This design was run with modified .lib files in place of the original ASAP7 PDK's. Gate delays, capacitances and power were changed (see the excerpt below), so these are not the results of the original ASAP7. The PDK's .lef, .gds and wire RC files are unchanged.

### src/rtl/fan_edge_tag_gen.sv
// fan_edge_tag_gen
// Producer side of the forwarding-adder reduction network. Takes a stream of
// row-index beats (one row id per product lane) and emits the same beats with
// per-lane {end,start} group tags and a prefix-forced lane mask, so the adder
// tree knows where each row group begins and ends, even across beats.
//
// The start bits of a beat are known when it is accepted (they only need the
// previous beat's last valid row). The end bit of the last valid lane depends
// on the next nonempty beat, so every non-final beat waits in the hold
// register H until its successor arrives. Only then is it finalized into the
// output register O.

module fan_edge_tag_gen #(
    parameter int NUM_IN = 4,
    parameter int DW_ROW = 8
) (
    input  logic                     clk,
    input  logic                     rst_n,
    input  logic                     in_valid,
    output logic                     in_ready,
    input  logic [DW_ROW*NUM_IN-1:0] in_row,
    input  logic [NUM_IN-1:0]        in_mask,
    input  logic                     in_last,
    output logic                     out_valid,
    input  logic                     out_ready,
    output logic [DW_ROW*NUM_IN-1:0] out_row,
    output logic [NUM_IN-1:0]        out_mask,
    output logic [2*NUM_IN-1:0]      out_tag,
    output logic                     out_last
);

    typedef enum logic [1:0] {
        ST_EMPTY = 2'd0,
        ST_HOLD  = 2'd1,
        ST_DRAIN = 2'd2
    } state_t;

    // Lanes at and above the first cleared mask bit are treated as masked.
    function automatic logic [NUM_IN-1:0] prefixMask(input logic [NUM_IN-1:0] mask);
        logic [NUM_IN-1:0] result;
        logic              run;
        result = '0;
        run    = 1'b1;
        for (int i = 0; i < NUM_IN; i++) begin
            run       = run & mask[i];
            result[i] = run;
        end
        return result;
    endfunction

    // Group-start bits of one beat. Lane 0 compares against the last valid row
    // of the previous beat unless this beat opens a new packet.
    function automatic logic [NUM_IN-1:0] startBits(
        input logic [NUM_IN-1:0][DW_ROW-1:0] rows,
        input logic [NUM_IN-1:0]             mask,
        input logic                          first,
        input logic [DW_ROW-1:0]             prev
    );
        logic [NUM_IN-1:0] result;
        result    = '0;
        result[0] = mask[0] & (first | (rows[0] != prev));
        for (int i = 1; i < NUM_IN; i++) begin
            result[i] = mask[i] & (rows[i] != rows[i-1]);
        end
        return result;
    endfunction

    // Row id of the highest valid lane; only meaningful for a nonempty beat.
    function automatic logic [DW_ROW-1:0] lastValidRow(
        input logic [NUM_IN-1:0][DW_ROW-1:0] rows,
        input logic [NUM_IN-1:0]             mask
    );
        logic [DW_ROW-1:0] result;
        result = '0;
        for (int i = 0; i < NUM_IN; i++) begin
            if (mask[i]) begin
                result = rows[i];
            end
        end
        return result;
    endfunction

    // Full tag vector of a beat. Interior lanes compare with their right-hand
    // neighbour; the last valid lane closes its group at packet end or when the
    // following beat starts on a different row.
    function automatic logic [2*NUM_IN-1:0] buildTag(
        input logic [NUM_IN-1:0][DW_ROW-1:0] rows,
        input logic [NUM_IN-1:0]             mask,
        input logic [NUM_IN-1:0]             starts,
        input logic                          isEnd,
        input logic [DW_ROW-1:0]             nextRow
    );
        logic [2*NUM_IN-1:0]         tag;
        logic [NUM_IN:0][DW_ROW-1:0] rowExt;
        logic [NUM_IN:0]             maskExt;
        logic                        endBit;
        tag     = '0;
        rowExt  = {nextRow, rows};
        maskExt = {1'b0, mask};
        for (int i = 0; i < NUM_IN; i++) begin
            if (maskExt[i+1]) begin
                endBit = rowExt[i] != rowExt[i+1];
            end else begin
                endBit = isEnd | (rowExt[i] != nextRow);
            end
            tag[2*i]   = mask[i] & starts[i];
            tag[2*i+1] = mask[i] & endBit;
        end
        return tag;
    endfunction

    state_t r_state;
    state_t w_nextState;

    logic                     r_first;
    logic [DW_ROW-1:0]        r_prev;

    logic [DW_ROW*NUM_IN-1:0] r_hRow;
    logic [NUM_IN-1:0]        r_hMask;
    logic [NUM_IN-1:0]        r_hStart;

    logic                     r_oValid;
    logic [DW_ROW*NUM_IN-1:0] r_oRow;
    logic [NUM_IN-1:0]        r_oMask;
    logic [2*NUM_IN-1:0]      r_oTag;
    logic                     r_oLast;

    logic [NUM_IN-1:0]        w_effMask;
    logic                     w_nonEmpty;
    logic [NUM_IN-1:0]        w_inStart;
    logic [DW_ROW-1:0]        w_inLastRow;
    logic [DW_ROW-1:0]        w_inRow0;
    logic                     w_oFree;
    logic                     w_accept;
    logic [2*NUM_IN-1:0]      w_tagFromIn;
    logic [2*NUM_IN-1:0]      w_tagFromH;

    logic                     w_loadH;
    logic                     w_loadO;
    logic                     w_oFromIn;
    logic                     w_oEnd;
    logic                     w_oLast;

    assign w_effMask   = prefixMask(in_mask);
    assign w_nonEmpty  = w_effMask[0];
    assign w_inStart   = startBits(in_row, w_effMask, r_first, r_prev);
    assign w_inLastRow = lastValidRow(in_row, w_effMask);
    assign w_inRow0    = in_row[DW_ROW-1:0];

    assign w_oFree  = !r_oValid || out_ready;
    assign in_ready = (r_state != ST_DRAIN) && w_oFree;
    assign w_accept = in_valid && in_ready;

    assign w_tagFromIn = buildTag(in_row, w_effMask, w_inStart, 1'b1, '0);
    assign w_tagFromH  = buildTag(r_hRow, r_hMask, r_hStart, w_oEnd, w_inRow0);

    // State register.
    always_ff @(posedge clk or negedge rst_n) begin
        if (!rst_n) begin
            r_state <= ST_EMPTY;
        end else begin
            r_state <= w_nextState;
        end
    end

    // Next-state decode: H fills on a non-final beat and empties at packet end.
    always_comb begin
        w_nextState = r_state;
        case (r_state)
            ST_EMPTY: begin
                if (w_accept && !in_last && w_nonEmpty) begin
                    w_nextState = ST_HOLD;
                end
            end
            ST_HOLD: begin
                if (w_accept && in_last) begin
                    w_nextState = w_nonEmpty ? ST_DRAIN : ST_EMPTY;
                end
            end
            ST_DRAIN: begin
                if (w_oFree) begin
                    w_nextState = ST_EMPTY;
                end
            end
            default: w_nextState = ST_EMPTY;
        endcase
    end

    // Datapath controls: which register loads, and how the outgoing beat is closed.
    always_comb begin
        w_loadH   = 1'b0;
        w_loadO   = 1'b0;
        w_oFromIn = 1'b0;
        w_oEnd    = 1'b0;
        w_oLast   = 1'b0;
        case (r_state)
            ST_EMPTY: begin
                if (w_accept) begin
                    if (in_last) begin
                        w_loadO   = 1'b1;
                        w_oFromIn = 1'b1;
                        w_oLast   = 1'b1;
                    end else if (w_nonEmpty) begin
                        w_loadH = 1'b1;
                    end
                end
            end
            ST_HOLD: begin
                if (w_accept) begin
                    if (w_nonEmpty) begin
                        w_loadO = 1'b1;
                        w_loadH = 1'b1;
                    end else if (in_last) begin
                        w_loadO = 1'b1;
                        w_oEnd  = 1'b1;
                        w_oLast = 1'b1;
                    end
                end
            end
            ST_DRAIN: begin
                if (w_oFree) begin
                    w_loadO = 1'b1;
                    w_oEnd  = 1'b1;
                    w_oLast = 1'b1;
                end
            end
            default: begin
                w_loadO = 1'b0;
            end
        endcase
    end

    // Track the previous beat's last valid row and whether the next beat opens a packet.
    always_ff @(posedge clk or negedge rst_n) begin
        if (!rst_n) begin
            r_first <= 1'b1;
            r_prev  <= '0;
        end else if (w_accept) begin
            if (w_nonEmpty) begin
                r_prev <= w_inLastRow;
            end
            if (in_last) begin
                r_first <= 1'b1;
            end else if (w_nonEmpty) begin
                r_first <= 1'b0;
            end
        end
    end

    // Hold register: one beat with its start bits resolved, waiting for its successor.
    always_ff @(posedge clk or negedge rst_n) begin
        if (!rst_n) begin
            r_hRow   <= '0;
            r_hMask  <= '0;
            r_hStart <= '0;
        end else if (w_loadH) begin
            r_hRow   <= in_row;
            r_hMask  <= w_effMask;
            r_hStart <= w_inStart;
        end
    end

    // Output register: fully tagged beat, held steady until the consumer takes it.
    always_ff @(posedge clk or negedge rst_n) begin
        if (!rst_n) begin
            r_oValid <= 1'b0;
            r_oRow   <= '0;
            r_oMask  <= '0;
            r_oTag   <= '0;
            r_oLast  <= 1'b0;
        end else if (w_loadO) begin
            r_oValid <= 1'b1;
            r_oRow   <= w_oFromIn ? in_row : r_hRow;
            r_oMask  <= w_oFromIn ? w_effMask : r_hMask;
            r_oTag   <= w_oFromIn ? w_tagFromIn : w_tagFromH;
            r_oLast  <= w_oLast;
        end else if (out_ready) begin
            r_oValid <= 1'b0;
        end
    end

    assign out_valid = r_oValid;
    assign out_row   = r_oRow;
    assign out_mask  = r_oMask;
    assign out_tag   = r_oTag;
    assign out_last  = r_oLast;

endmodule

### config.mk
export PLATFORM = asap7
export DESIGN_NAME = fan_edge_tag_gen
export DESIGN_NICKNAME = d
export VERILOG_FILES = /design/src/rtl/fan_edge_tag_gen.sv
export SDC_FILE = /design/constraint.sdc
export NUM_CORES = 1
export LEC_CHECK = 0
export ABC_AREA = 1
export BUFFER_PORTS_ARGS = -buffer_cell BUFx2_ASAP7_75t_R
export CORE_MARGIN = 2
export CORE_UTILIZATION = 51
export CORNER = TC
export DETAILED_ROUTE_END_ITERATION = 8
export GPL_ROUTABILITY_DRIVEN = 0
export PLACE_DENSITY_LB_ADDON = 0.25
export SYNTH_ARGS = -nofsm -noshare
export SYNTH_HDL_FRONTEND = slang
export SYNTH_SLANG_ARGS = --single-unit
export TC_NLDM_LIB_FILES = /design/modified/asap7sc7p5t_AO_RVT_TT_nldm_211120.lib /design/modified/asap7sc7p5t_INVBUF_RVT_TT_nldm_220122.lib /design/modified/asap7sc7p5t_OA_RVT_TT_nldm_211120.lib /design/modified/asap7sc7p5t_SIMPLE_RVT_TT_nldm_211120.lib /design/modified/asap7sc7p5t_SEQ_RVT_TT_nldm_220123.lib
### constraint.sdc
# times in ps, capacitances in fF
create_clock -name clk -period 590 [get_ports clk]
set_input_delay 177 -clock clk [delete_from_list [all_inputs] [get_ports clk]]
set_output_delay 177 -clock clk [all_outputs]
set_load 1 [all_outputs]
### asap7_excerpts/config.mk
# From asap7/config.mk (excerpt)
# A value set with ?= is a default, which the design's own settings replace.
export DONT_USE_CELLS          = *x1p*_ASAP7* *xp*_ASAP7*
export DONT_USE_CELLS          += SDF* ICG*
export MIN_ROUTING_LAYER       ?= M2
export MIN_CLK_ROUTING_LAYER   ?= M4
export MAX_ROUTING_LAYER       ?= M7
### asap7_excerpts/tech.lef
# From asap7/lef/asap7_tech_1x_201209.lef (excerpt)
LAYER M1
  TYPE ROUTING ;
  DIRECTION VERTICAL ;
  PITCH 0.036 ;
  WIDTH 0.018 ;
END M1
LAYER M2
  TYPE ROUTING ;
  DIRECTION HORIZONTAL ;
  WIDTH 0.018 ;
  PITCH 0.045 0.036 ;
END M2
LAYER M3
  TYPE ROUTING ;
  DIRECTION VERTICAL ;
  PITCH 0.036 ;
  WIDTH 0.018 ;
END M3
LAYER M4
  TYPE ROUTING ;
  DIRECTION HORIZONTAL ;
  PITCH 0.048 ;
  WIDTH 0.024 ;
END M4
LAYER M5
  TYPE ROUTING ;
  DIRECTION VERTICAL ;
  PITCH 0.048 ;
  WIDTH 0.024 ;
END M5
LAYER M6
  TYPE ROUTING ;
  DIRECTION HORIZONTAL ;
  PITCH 0.064 ;
  WIDTH 0.032 ;
END M6
LAYER M7
  TYPE ROUTING ;
  DIRECTION VERTICAL ;
  PITCH 0.064 ;
  WIDTH 0.032 ;
  TYPE ROUTING ;
  DIRECTION VERTICAL ;
END M7
# From asap7/lef/asap7sc7p5t_28_R_1x_220121a.lef (excerpt)
SITE asap7sc7p5t
  CLASS CORE ;
  SIZE 0.054 BY 0.270 ;
END asap7sc7p5t
### asap7_excerpts/setRC.tcl
# From asap7/setRC.tcl (excerpt)
# Resistance in kohm and capacitance in fF, per um of wire. Final timing uses extracted values instead.
set_layer_rc -layer M2 -resistance 4.62311E-02 -capacitance 1.84542E-01
set_layer_rc -layer M3 -resistance 3.63251E-02 -capacitance 1.53955E-01
set_layer_rc -layer M4 -resistance 2.03083E-02 -capacitance 1.89434E-01
set_layer_rc -layer M5 -resistance 1.93005E-02 -capacitance 1.71593E-01
set_layer_rc -layer M6 -resistance 1.18619E-02 -capacitance 1.76146E-01
set_layer_rc -layer M7 -resistance 1.25311E-02 -capacitance 1.47030E-01
set_wire_rc -signal -resistance 3.23151E-02 -capacitance 1.73323E-01
set_wire_rc -clock -resistance 5.13971E-02 -capacitance 1.44549E-01
### asap7_excerpts/modified/cells.lib
/* modified .lib (not the original values) */
/* An excerpt, not the whole library; the values are the modified ones that the flow read. Cells:
   for some kinds of gate, the type with the most instances after synthesis (run 1). It also covers
   part of the worst setup path after layout (run 1). Delay tables are given for some arcs of that
   path, cut to the rows and columns near its slews and loads. The other tables are samples, cut to
   their first index points. Units and nominal conditions, the same in each file, are given once.
   Other cells, attributes and tables are omitted. */
/* /design/modified/asap7sc7p5t_AO_RVT_TT_nldm_211120.lib (modified) */
library (asap7sc7p5t_AO_RVT_TT_nldm_211120) {
  delay_model : table_lookup;
  capacitive_load_unit (1,ff);
  leakage_power_unit : "1pW";
  time_unit : "1ps";
  voltage_unit : "1V";
  input_threshold_pct_fall : 50;
  input_threshold_pct_rise : 50;
  nom_voltage : 0.7;
  output_threshold_pct_fall : 50;
  output_threshold_pct_rise : 50;
  slew_lower_threshold_pct_fall : 10;
  slew_lower_threshold_pct_rise : 10;
  slew_upper_threshold_pct_fall : 90;
  slew_upper_threshold_pct_rise : 90;
  lu_table_template (delay_template_7x7_x1) {
    variable_1 : input_net_transition;
    variable_2 : total_output_net_capacitance;
  }
  power_lut_template (power_template_7x7_x1) {
    variable_1 : input_transition_time;
    variable_2 : total_output_net_capacitance;
  }
  cell (AO21x1_ASAP7_75t_R) {
    area : 0.08748;
    leakage_power () {
      value : 269.359;
    }
    pin (Y) {
      direction : output;
      function : "(A1 * A2) + (B)";
      max_capacitance : 46.08;
      timing () {
        related_pin : "A1";
        timing_sense : positive_unate;
        timing_type : combinational;
        cell_rise (delay_template_7x7_x1) {
          index_1 ("5, 10, 20");
          index_2 ("0.72, 1.44");
          values ( \
            "12.1165, 14.4947", \
            "12.9216, 15.2986", \
            "14.4005, 16.78" \
          );
        }
      }
      internal_power () {
        related_pin : "B";
        when : "(!A1 * !A2)";
        rise_power (power_template_7x7_x1) {
          index_1 ("5, 10");
          index_2 ("0.72, 1.44, 2.88");
          values ( \
            "0.116233, 0.120895, 0.124712", \
            "0.111449, 0.115848, 0.119805" \
          );
        }
      }
    }
    pin (A1) {
      direction : input;
      capacitance : 0.67835;
    }
    pin (A2) {
      direction : input;
      capacitance : 0.695424;
    }
    pin (B) {
      direction : input;
      capacitance : 0.696299;
    }
  }
}
/* /design/modified/asap7sc7p5t_INVBUF_RVT_TT_nldm_220122.lib (modified) */
library (asap7sc7p5t_INVBUF_RVT_TT_nldm_211120) {
  lu_table_template (delay_template_7x7_x1) {
    variable_1 : input_net_transition;
    variable_2 : total_output_net_capacitance;
  }
  cell (BUFx2_ASAP7_75t_R) {
    area : 0.0729;
    leakage_power () {
      value : 402.457;
    }
    pin (Y) {
      direction : output;
      function : "A";
      max_capacitance : 92.16;
      timing () {
        related_pin : "A";
        timing_sense : positive_unate;
        timing_type : combinational;
        cell_fall (delay_template_7x7_x1) {
          index_1 ("5, 10");
          index_2 ("1.44, 2.88, 5.76");
          values ( \
            "12.1895, 14.2017, 17.6751", \
            "13.3018, 15.3283, 18.8021" \
          );
        }
      }
    }
    pin (A) {
      direction : input;
      capacitance : 0.598392;
    }
  }
  cell (INVx1_ASAP7_75t_R) {
    area : 0.04374;
    leakage_power () {
      value : 115.107;
    }
    pin (Y) {
      direction : output;
      function : "!A";
      max_capacitance : 46.08;
      timing () {
        related_pin : "A";
        timing_sense : negative_unate;
        timing_type : combinational;
        cell_rise (delay_template_7x7_x1) {
          index_1 ("5, 10, 20");
          index_2 ("0.72, 1.44, 2.88");
          values ( \
            "5.80201, 8.26665, 13.0834", \
            "7.30746, 9.75736, 14.5428", \
            "9.73829, 12.8256, 17.7783" \
          );
        }
      }
    }
    pin (A) {
      direction : input;
      capacitance : 0.880298;
    }
  }
}
/* /design/modified/asap7sc7p5t_OA_RVT_TT_nldm_211120.lib (modified) */
library (asap7sc7p5t_OA_RVT_TT_nldm_211120) {
  lu_table_template (delay_template_7x7_x1) {
    variable_1 : input_net_transition;
    variable_2 : total_output_net_capacitance;
  }
  cell (OAI21x1_ASAP7_75t_R) {
    area : 0.11664;
    leakage_power () {
      value : 362.82;
    }
    pin (Y) {
      direction : output;
      function : "(!A1 * !A2) + (!B)";
      max_capacitance : 46.08;
      timing () {
        related_pin : "A1";
        timing_sense : negative_unate;
        timing_type : combinational;
        cell_rise (delay_template_7x7_x1) {
          index_1 ("5, 10, 20");
          index_2 ("0.72, 1.44, 2.88");
          values ( \
            "6.81886, 8.69972, 12.4326", \
            "7.82008, 9.71982, 13.4762", \
            "9.89683, 11.8952, 15.6646" \
          );
        }
      }
    }
    pin (A1) {
      direction : input;
      capacitance : 1.24589;
    }
    pin (A2) {
      direction : input;
      capacitance : 1.0668;
    }
    pin (B) {
      direction : input;
      capacitance : 1.40077;
    }
  }
}
/* /design/modified/asap7sc7p5t_SIMPLE_RVT_TT_nldm_211120.lib (modified) */
library (asap7sc7p5t_SIMPLE_RVT_TT_nldm_211120) {
  lu_table_template (delay_template_7x7_x1) {
    variable_1 : input_net_transition;
    variable_2 : total_output_net_capacitance;
  }
  power_lut_template (power_template_7x7_x1) {
    variable_1 : input_transition_time;
    variable_2 : total_output_net_capacitance;
  }
  cell (AND2x2_ASAP7_75t_R) {
    area : 0.08748;
    pin (Y) {
      direction : output;
      function : "(A * B)";
      max_capacitance : 92.16;
      timing () {
        related_pin : "A";
        timing_sense : positive_unate;
        timing_type : combinational;
        cell_fall (delay_template_7x7_x1) {
          index_1 ("10, 20");
          index_2 ("1.44, 2.88, 5.76");
          values ( \
            "13.904, 15.9704, 19.3249", \
            "16.2685, 18.2602, 21.6374" \
          );
        }
      }
    }
    pin (A) {
      direction : input;
      capacitance : 0.478493;
    }
    pin (B) {
      direction : input;
      capacitance : 0.521059;
    }
  }
  cell (AND3x1_ASAP7_75t_R) {
    area : 0.08748;
    leakage_power () {
      value : 282.128;
    }
    pin (Y) {
      direction : output;
      function : "(A * B * C)";
      max_capacitance : 46.08;
    }
    pin (A) {
      direction : input;
      capacitance : 0.583857;
    }
    pin (B) {
      direction : input;
      capacitance : 0.547485;
    }
    pin (C) {
      direction : input;
      capacitance : 0.546767;
    }
  }
  cell (NAND2x1_ASAP7_75t_R) {
    area : 0.08748;
    leakage_power () {
      value : 252.722;
    }
    pin (Y) {
      direction : output;
      function : "(!A) + (!B)";
      max_capacitance : 46.08;
      timing () {
        related_pin : "A";
        timing_sense : negative_unate;
        timing_type : combinational;
        cell_rise (delay_template_7x7_x1) {
          index_1 ("5, 10, 20");
          index_2 ("0.72, 1.44, 2.88");
          values ( \
            "9.02808, 11.6069, 16.6368", \
            "10.5205, 13.184, 18.1971", \
            "13.7031, 16.3164, 21.3916" \
          );
        }
      }
    }
    pin (A) {
      direction : input;
      capacitance : 0.980281;
    }
    pin (B) {
      direction : input;
      capacitance : 0.980428;
    }
  }
  cell (NOR2x1_ASAP7_75t_R) {
    area : 0.08748;
    leakage_power () {
      value : 154.278;
    }
    pin (Y) {
      direction : output;
      function : "(!A * !B)";
      max_capacitance : 46.08;
      timing () {
        related_pin : "A";
        timing_sense : negative_unate;
        timing_type : combinational;
        cell_rise (delay_template_7x7_x1) {
          index_1 ("5, 10, 20");
          index_2 ("0.72, 1.44");
          values ( \
            "8.54645, 11.13", \
            "9.93105, 12.535", \
            "12.1294, 15.0269" \
          );
        }
      }
    }
    pin (A) {
      direction : input;
      capacitance : 1.28174;
    }
    pin (B) {
      direction : input;
      capacitance : 1.30199;
    }
  }
  cell (OR2x2_ASAP7_75t_R) {
    area : 0.08748;
    pin (Y) {
      direction : output;
      function : "(A) + (B)";
      max_capacitance : 92.16;
      timing () {
        related_pin : "B";
        timing_sense : positive_unate;
        timing_type : combinational;
        cell_fall (delay_template_7x7_x1) {
          index_1 ("5, 10, 20");
          index_2 ("2.88, 5.76");
          values ( \
            "18.0643, 21.9775", \
            "18.9905, 22.9197", \
            "21.2148, 25.1473" \
          );
        }
      }
    }
    pin (A) {
      direction : input;
      capacitance : 0.597926;
    }
    pin (B) {
      direction : input;
      capacitance : 0.614502;
    }
  }
  cell (OR3x1_ASAP7_75t_R) {
    area : 0.08748;
    leakage_power () {
      value : 154.107;
    }
    pin (Y) {
      direction : output;
      function : "(A) + (B) + (C)";
      max_capacitance : 46.08;
    }
    pin (A) {
      direction : input;
      capacitance : 0.697981;
    }
    pin (B) {
      direction : input;
      capacitance : 0.652613;
    }
    pin (C) {
      direction : input;
      capacitance : 0.652951;
    }
  }
  cell (TIEHIx1_ASAP7_75t_R) {
    area : 0.04374;
    leakage_power () {
      value : 1.62214;
    }
    pin (H) {
      direction : output;
      function : "1";
    }
  }
  cell (XNOR2x2_ASAP7_75t_R) {
    area : 0.16038;
    leakage_power () {
      value : 439.959;
    }
    pin (Y) {
      direction : output;
      function : "(A * B) + (!A * !B)";
      max_capacitance : 92.16;
      timing () {
        related_pin : "A";
        timing_sense : positive_unate;
        timing_type : combinational;
        when : "B";
        cell_rise (delay_template_7x7_x1) {
          index_1 ("5, 10");
          index_2 ("1.44, 2.88");
          values ( \
            "13.183, 15.4078", \
            "13.8781, 16.1026" \
          );
        }
      }
      internal_power () {
        related_pin : "B";
        when : "!A";
        rise_power (power_template_7x7_x1) {
          index_1 ("5, 10");
          index_2 ("1.44, 2.88, 5.76");
          values ( \
            "0.509279, 0.51743, 0.52544", \
            "0.505161, 0.512975, 0.520692" \
          );
        }
      }
    }
    pin (A) {
      direction : input;
      capacitance : 1.37144;
    }
    pin (B) {
      direction : input;
      capacitance : 1.32589;
    }
  }
}
/* /design/modified/asap7sc7p5t_SEQ_RVT_TT_nldm_220123.lib (modified) */
library (asap7sc7p5t_SEQ_RVT_TT_nldm_220123) {
  lu_table_template (delay_template_7x7) {
    variable_1 : input_net_transition;
    variable_2 : total_output_net_capacitance;
  }
  power_lut_template (passive_power_template_7x1) {
    variable_1 : input_transition_time;
  }
  cell (DFFASRHQNx1_ASAP7_75t_R) {
    area : 0.37908;
    leakage_power () {
      value : 715.616;
    }
    pin (QN) {
      direction : output;
      function : "IQN";
      max_capacitance : 46.08;
      timing () {
        related_pin : "CLK";
        timing_sense : non_unate;
        timing_type : rising_edge;
        cell_rise (delay_template_7x7) {
          index_1 ("5, 10, 20");
          index_2 ("0.72, 1.44");
          values ( \
            "33.3359, 36.7072", \
            "34.457, 37.8271", \
            "36.638, 40.0194" \
          );
        }
      }
    }
    pin (CLK) {
      direction : input;
      capacitance : 0.499931;
      internal_power () {
        when : "(!D * !RESETN * !SETN * !QN)";
        rise_power (passive_power_template_7x1) {
          index_1 ("5, 10");
          values ( \
            "0.210941, 0.208645" \
          );
        }
      }
    }
    pin (D) {
      direction : input;
      capacitance : 0.606613;
    }
    pin (RESETN) {
      direction : input;
      capacitance : 0.798973;
    }
    pin (SETN) {
      direction : input;
      capacitance : 1.16581;
    }
    ff (IQN,IQNN) {
      clear : "!SETN";
      clocked_on : "CLK";
      next_state : "!D";
      preset : "!RESETN";
    }
  }
}
Results with the modified .lib:
# --- After elaboration in Yosys (flattened, before gate mapping) ---
# Cells that the tools add are included.
word_totals:
  ff_bits: 97
op_classes:
  n_eq_ne: 20
  muxes: 37
  bitwise_logic: 27
  reduce_logical: 14
op_table:
  columns: ["op", "count"]
  rows:
  - ["inequality test 8 bit", 14]
  - ["two-way mux 32 bit", 1]
  - ["two-way mux 8 bit", 4]
  - ["bitwise AND 1 bit", 22]
  - ["two-way mux 1 bit", 22]
  - ["two-way mux 2 bit", 4]
  - ["inequality test 2 bit, second input constant", 4]
  - ["one-hot mux 1 bit (3 select lines)", 2]
  - ["one-hot mux 2 bit (3 select lines)", 1]
  - ["logical AND 1 bit", 5]
  - ["bitwise OR 1 bit", 5]
  - ["two-way mux 4 bit", 1]
  - ["one-hot mux 1 bit (2 select lines)", 2]
  - ["AND reduction 2 bit", 2]
  - ["nonzero test 2 bit", 2]
  - ["AND reduction 3 bit", 1]
  - ["== test 2 x 1 -> 1 bit, second input constant", 1]
  - ["== test 2 bit, second input constant", 1]
  - ["zero test 1 bit", 2]
  - ["zero test 2 bit", 1]
  - ["logical OR 1 bit", 1]

# --- Depth between registers and ports, before layout ---
# Gate-level depths: netlist (run 1).
logic_depth:
  depth_word: 10
  ltp_mapped: 9
  ltp_nobuf: 8

# --- Worst setup path after synthesis (run 1) ---
# No wires, ideal clock.
synth_timing:
  kind: "input -> output"
  from: "input port out_ready"
  to: "output port in_ready"
  arrival_time_ps: 210.4
  setup_slack_ps: 202.6
  path_stages: 2
  n_path_buf: 0
  path_cell_list: "OR2x2 > AND2x2"
synth_between:
  elab_chain_len: 2
synth_rtl:
  columns: ["item", "line", "source"]
  rows:
  - ["start, declared", "25", "input logic out_ready,"]
  - ["logical OR 1 bit", "150", "assign w_oFree = !r_oValid || out_ready;"]
  - ["logical AND 1 bit", "151", "assign in_ready = (r_state != ST_DRAIN) && w_oFree;"]
  - ["end, declared", "20", "output logic in_ready,"]
# No other way between the ends.

# --- Worst setup path in the final report (run 1) ---
# Same ends and word-level chain as after synthesis.

# --- Cells and area after synthesis (run 1), for the excerpt's cell types ---
synth_cells_by_type:
  columns: ["cell_type", "count", "total_area_um2"]
  rows:
  - ["DFFASRHQNx1", 97, 36.771]
  - ["AO21x1", 90, 7.873]
  - ["AND3x1", 81, 7.086]
  - ["INVx1", 80, 3.499]
  - ["BUFx2", 51, 3.718]
  - ["XNOR2x2", 48, 7.698]
  - ["AND2x2", 39, 3.412]
  - ["OAI21x1", 36, 4.199]
  - ["NAND2x1", 36, 3.149]
  - ["NOR2x1", 35, 3.062]
  - ["OR3x1", 3, 0.262]
  - ["OR2x2", 1, 0.087]
  - ["TIEHIx1", 1, 0.044]
  - ["other types (15)", 115, 15.367]
  - ["all cells", 713, 96.228]

# --- Slew, load and delay along the final worst setup path (run 1) ---
# Extracted parasitics: loads include the wires, and delays are computed at the effective capacitance, not at the whole load.
layout_path_start:
  kind: "input -> output"
  port_arrival_ps: 177.0
layout_arcs:
  columns: ["cell_type", "arc", "edge_in_out", "input_wire_delay_ps", "input_transition_ps", "load_cap_fF", "arc_delay_ps"]
  rows:
  - ["BUFx2", "A to Y", "fall to fall", 0.1, 0.2, 0.73, 10.1]
  - ["OR2x2", "B to Y", "fall to fall", 0.1, 4.8, 5.09, 20.7]
  - ["AND2x2", "A to Y", "fall to fall", 0.7, 17.2, 0.63, 14.5]
  - ["BUFx2", "A to Y", "fall to fall", 0.0, 4.7, 1.32, 11.9]
layout_path_end:
  arrival_time_ps: 235.2
  t_required_ps: 413.0
  setup_slack_ps: 177.8

Results with the modified .lib:
==> summary.txt, run 1 <==
Global routing
  – Total track usage: slightly above 8%
  – First-pass GRT wire length: around 3300 microns
  – GR Overflow Total: 0
  – Largest net degree at the start of global routing: 63
  – Vias in the first global route: between 6000 and 7000

Clock network
  – Clock Sinks: 97
  – Clock Latency Late Sink: ~44 ps
  – CTS Buf Count: 9
  – Post-CTS Setup Inserts: 0
  – Clock slew at reported path FFs: between 20 and 25 ps
  – H-Tree Depth: 3
  – CTS tree: built
  – Hold Buf Count CTS: 0
  – PostCTS Resize Cnt: 0
  – Max Buffers Root-to-Sink: 2
  – Clk Tree Root Cell: BUFx4

Yosys
  – Unique masters post-synth: 28
  – Ys async rst share: 100%
  – Register bit total from synthesis: 97
  – Sequential area share after synthesis: around two fifths
  – Top post-synthesis cells by area: DFFASRHQNx1 (38%), AO21x1 (8.2%), XNOR2x2 (8.0%)
  – Mean area per synthesized cell: around 0.13 sq um
  – Synth Warn #: 1
  – Syn Inst Count: 713
  – Ys flop type: DFFASRHQNx1
  – Cell taking the most area after synthesis: DFFASRHQNx1
  – Post-Synthesis Cell Area: approximately 96 sq um
  – Share of the synthesized area in the top cell type: 38.2%

Routing
  – Final wirelength: ~2100 microns
  – DR vias/cell: 7.08
  – DRT iter0 DRCs: roughly 140
  – Total number of vias: 6781
  – DRC errors left: 0
  – Post-DR wirelength/cell: around 2.2 microns
  – ANT nets after route: 0
  – Number of iterations in the first detailed-routing pass: 3

Layout
  – Fin nets: about 900
  – Fin cells: ~960
  – Commonest non-fill, non-tap cells in the layout: DFFASRHQNx1 (97), TIEHIx1 (97), BUFx2 (91)
  – Area of the multi-input gates: slightly above 50 sq um
  – Share of cells above drive strength 1: between 20% and 30%
  – # fillers: ~1000
  – Storage element area: approximately 37 sq um
  – Area growth syn-to-layout: 11.8%
  – Number of diodes: 0

Timing
  – Final Cycle Share: 69.9%
  – Fmax: 2430 MHz
  – Setup Skew: between 3 and 4 ps
  – Setup TNS Final: 0 ps
  – Max-slew violations: 0
  – Worst slew pin tran: between 100 and 150 ps
  – Tmin final: ~410 ps
  – Final Hold Viols: 0
  – Unrepaired setup endpoints after global routing: no
  – Final worst slack: about 180 ps
  – Slew HR: between 50% and 60%
  – Final setup fails: 0

Floorplanning
  – Die footprint: 315 sq um
  – Initial Utilization: a little over half
  – Die H: about 18 microns
  – Die width: 17.7 microns
  – Std-Cell Rows: 50
  – Core ar.: 184 sq um
  – I/O pin total: 88

Min path
  – Worst hold path class: flop to flop
  – Hold Path End: out_mask[3]
  – Hold-critical path depth: 1
  – Hold path startpoint: out_mask[3]

Setup path
  – Critical-path top delay cell: OR2x2
  – Crit. Startpoint: out_ready
  – Reg2reg end: out_tag[4]
  – Worst EP arrival: about 240 ps
  – RR Startpoint: r_state[1]
  – Required time worst endpoint: 413 ps
  – Crit end category: output port
  – Top Family by Delay on Critical Path: simple AND/OR/NAND/NOR gates
  – Crit-path max FO: 7
  – Crit path top cell by count: BUFx2
  – R2R Setup Slk: 263 ps
  – CP max stage delay: around 21 ps
  – CP Cell Sequence: BUFx2 -> OR2x2 -> AND2x2 -> BUFx2
  – Worst-case reg-to-reg path depth: 8
  – Critical path type: primary input to output port
  – Critical path buffers and inverters: 2
  – Startpoint class of the critical path: primary input

Place
  – Cell total after placement: roughly 940
  – Place WS: roughly 140 ps
  – IO buf count: between 80 and 90
  – HPWL Detailed: around 1600 microns

Run status
  – Status: finished clean

Power
  – Max VDD drop: between 0.002 and 0.003 V
  – Power Dens Cells: 10600 nW/um^2
  – P_leak: 172 nW

Run
  – # Max-Cap Violations: 0
==> synthesized netlist by cell type, types with 10 or more instances <==
cell type    count
NOR2x1          35
AND3x1          81
AND4x1          10
INVx1           80
DFFASRHQNx1     97
XNOR2x2         48
AO21x1          90
XOR2x2          40
OAI21x1         36
AND2x2          39
AOI21x1         26
NAND2x1         36
BUFx2           51
==> worst max-delay path by stage <==
stage / end / cells after the start
finish: in_ready / 4
CTS: in_ready / 4
global placement: out_tag[7] / 8
global route: in_ready / 4
detailed placement: out_tag[4] / 8
floorplan: in_ready / 2
==> worst reg2reg max path, stage delays in order (launching register included) <==
cell	delay, ps
DFFASRHQNx1	56
INVx2	12
NAND2x1	17
AND4x1	76
AOI21x1	29
NAND2x2	60
INVx2	41
NAND2x1	23
OAI21x1	9
==> cell families after synthesis <==
logic type	after synthesis	synth area share, %
XOR/XNOR	88	14.7
flip-flops	97	38.2
AND/OR/NAND/NOR	212	19.9
AO/OA/AOI/OAI	173	18.7
other	1	0.0455
buffers and inverters	142	8.44
==> area by class of cell <==
type / count / area share [%]
clock buffer: 15 / 1.50
tie: 97 / 3.94
inverter: 82 / 3.36
sequential: 97 / 34.2
multi-input combinational: 473 / 47.7
timing repair buffer: 93 / 6.55
clock inverter: 1 / 0.0678
tap: 100 / 2.71
==> per-stage QoR <==
step / area, sq um / util (%) / power [mW] / hold WS [ps]
finish: 108 / 58.3 / 1.14 / 37.5
global route: 108 / 58.3 / 1.19 / 38.2
CTS: 108 / 58.3 / 1.15 / 37.6
detailed placement: 106 / 57.4 / 1.02 / 38.1
global placement: 106 / 57.4 / 1.01 / 37.6
floorplan: 100 / - / 0.924 / 35.3
==> registers in the layout, indices dropped and copies added (netlist names) <==
signal     count
out_row       32
r_hMask        4
r_state        2
out_mask       4
out_last       1
out_tag        8
r_hStart       4
out_valid      1
r_prev         8
r_first        1
r_hRow        32
==> per-layer routing <==
metal | part of all wire, % | wire length (microns) | GRT usage, % | vias up
M7 | 0 | 0 | 0 | -
M6 | 0 | 0 | 0 | 0
M5 | 4.0 | 85 | 2.58 | 0
M4 | 9.7 | 209 | 2.44 | 85
M3 | 49 | 1060 | 16.3 | 434
M2 | 37 | 792 | 18.5 | 3778
M1 | - | - | - | 2484
==> power by group <==
group | switching, mW | internal, mW
clock network | 0.0686 | 0.0584
logic | 0.292 | 0.342
registers | 0.124 | 0.257
total | 0.484 | 0.657
(Power assumes the default switching activity.)
==> inputs of run 2 (changes only) <==
clock period = 350 ps   (was 590 ps; I/O delays follow)
Results with the modified .lib:
==> run 2 against run 1 <==
Die area unchanged. Utilization increased by 0.38 points. Largest power group unchanged. First-iteration DRC count up 13%. Worst setup slack lost 96 ps. Combinational power grew 69%. Critical path type unchanged.
==> summary.txt, run 2 (synthesized netlist as in run 1, its figures left out) <==
Timing
  – Slew HR: 63.0% (+9.2 points)
  – Final setup fails: 0 (unchanged)
  – Final Cycle Share: 76.6%
  – Fmax: about 3700 MHz
  – Setup TNS Final: 0 ps (unchanged)
  – Setup Skew: 3.63 ps (-0.258 ps)
  – Unrepaired setup endpoints after global routing: no
  – Tmin final: approximately 270 ps
  – Final Hold Viols: 0 (unchanged)
  – Worst slew pin tran: 118 ps (-29.3 ps)
  – Max-slew violations: 0 (unchanged)
  – Final worst slack: 82.1 ps (-95.8 ps)

Setup path
  – Required time worst endpoint: 245 ps (-168 ps)
  – CP Cell Sequence: BUFx2 -> OR2x2 -> AND2x2 -> BUFx2
  – Crit path top cell by count: BUFx2
  – Crit end category: output port
  – Crit-path max FO: 7 (unchanged)
  – Critical path type: primary input to output port
  – Worst EP arrival: 163 ps (-72 ps)
  – Critical-path top delay cell: OR2x2
  – CP max stage delay: 21 ps (about the same)
  – Startpoint class of the critical path: primary input

Layout
  – Fin nets: 901 (+0.78%)
  – Number of diodes: 0 (unchanged)
  – Share of cells above drive strength 1: 29.2% (+0.50 points)
  – Area growth syn-to-layout: 12.5%
  – Commonest non-fill, non-tap cells in the layout: DFFASRHQNx1 (97), TIEHIx1 (97), AO21x1 (90)

Routing
  – M3 wire length: 1060 microns (about the same)
  – Post-DR wirelength/cell: 2.21 microns (-1.3%)
  – ANT nets after route: 0 (unchanged)
  – DRC errors left: 0 (unchanged)
  – Wl on M2: 777 microns (-1.9%)
  – Total number of vias: 6764 (-0.25%)
  – Number of iterations in the first detailed-routing pass: 4 (+1)
  – DR vias/cell: 7.02 (-0.87%)
  – M4 WL post-DR: 227 microns (+8.6%)
  – Final wirelength: 2130 microns (-0.65%)
  – DRT iter0 DRCs: 159 (+13%)

Floorplanning
  – Die H: 17.7 microns (unchanged)
  – Initial Utilization: 52.2% (unchanged)
  – I/O pin total: 88 (unchanged)
  – Std-Cell Rows: 50 (unchanged)
  – Core ar.: 184 sq um (unchanged)
  – Die width: 17.7 microns (unchanged)
  – Die footprint: 315 sq um (unchanged)

Clock network
  – Hold Buf Count CTS: 0 (unchanged)
  – CTS Buf Count: 9 (unchanged)
  – CTS tree: built
  – Clock Latency Late Sink: 44 ps (about the same)
  – Clock Sinks: 97 (unchanged)
  – Clk Tree Root Cell: BUFx4
  – Max Buffers Root-to-Sink: 2 (unchanged)
  – PostCTS Resize Cnt: 0 (unchanged)
  – H-Tree Depth: 3 (unchanged)
  – Clock slew at reported path FFs: 19 ps (about the same)
  – Post-CTS Setup Inserts: 0 (unchanged)

Place
  – HPWL Detailed: 1670 microns (+2.4%)
  – Place WS: 66.2 ps (-76.3 ps)
  – IO buf count: 87 (unchanged)

Global routing
  – Vias in the first global route: 6090 (+0.51%)
  – First-pass GRT wire length: 3350 microns (+0.84%)
  – Largest net degree at the start of global routing: 44 (-30%)
  – GR Overflow Total: 0 (unchanged)
  – Total track usage: 8.20% (+0.027 points)

Power
  – P_leak: 176 nW (+2.2%)
  – Power Dens Cells: 17900 nW/um^2 (+68%)
  – Max VDD drop: 0.00385 V (+35%)
  – Total Power: 1.93 mW (+69%)

Run status
  – Status: finished clean

Run
  – # Max-Cap Violations: 0 (unchanged)

Min path
  – Worst hold path class: flop to flop
## run 2: through the flow
step	hold WS (ps)	instances	area (sq um)	util, %
2_1_floorplan	35.3	809	100	-
3_3_place_gp	37.3	949	107	57.8
3_5_place_dp	37.2	949	107	57.8
4_1_cts	37.3	964	108	58.7
5_1_grt	38.2	964	108	58.7
6_report	37.2	964	108	58.7
## run 2: where the power goes
group	switching, mW	total [mW]	internal [mW]	leakage (nW)
logic	0.492	1.07	0.582	128
clock network	0.114	0.217	0.103	6.26
registers	0.209	0.642	0.433	41.7
total	0.815	1.93	1.12	176
## run 2: per-layer routing
layer / part of all wire (%) / up-vias / GRT usage [%]
M4: 11 / 72 / 2.18
M3: 50 / 460 / 16.6
M5: 3.3 / 0 / 2.47
M1: - / 2497 / -
M7: 0 / - / 0
M2: 36 / 3735 / 18.6
M6: 0 / 0 / 0
## run 2: cell type report
| type | count | area [sq um] |
|---|---|---|
| well taps | 100 | 2.92 |
| inverters | 82 | 3.62 |
| flip-flops and latches | 97 | 36.8 |
| repair buffers | 100 | 7.71 |
| multi-input cells | 473 | 51.3 |
| fillers | 1006 | 76.2 |
| clock buffers | 14 | 1.65 |
| clock inverters | 1 | 0.0729 |
| tie cells | 97 | 4.24 |
## run 2: critical path, delay by kind of cell
kind | cells | cell delay [ps]
and+or+nand+nor | 2 | 35
buffers and inverters | 2 | 22
## run 2: path summary, 6_finish.rpt
kind	start	slack, ps	endpoint	depth (start not counted)
min in group asynchronous	rst_n	75	out_mask[1]	1
max in group asynchronous	rst_n	185	r_first	2
hold reg to reg	out_mask[3]	37	out_mask[3]	1
hold / removal	out_mask[3]	37	out_mask[3]	1
setup reg to reg	r_state[1]	112	r_hStart[1]	8
setup / recovery	out_ready	82	in_ready	4
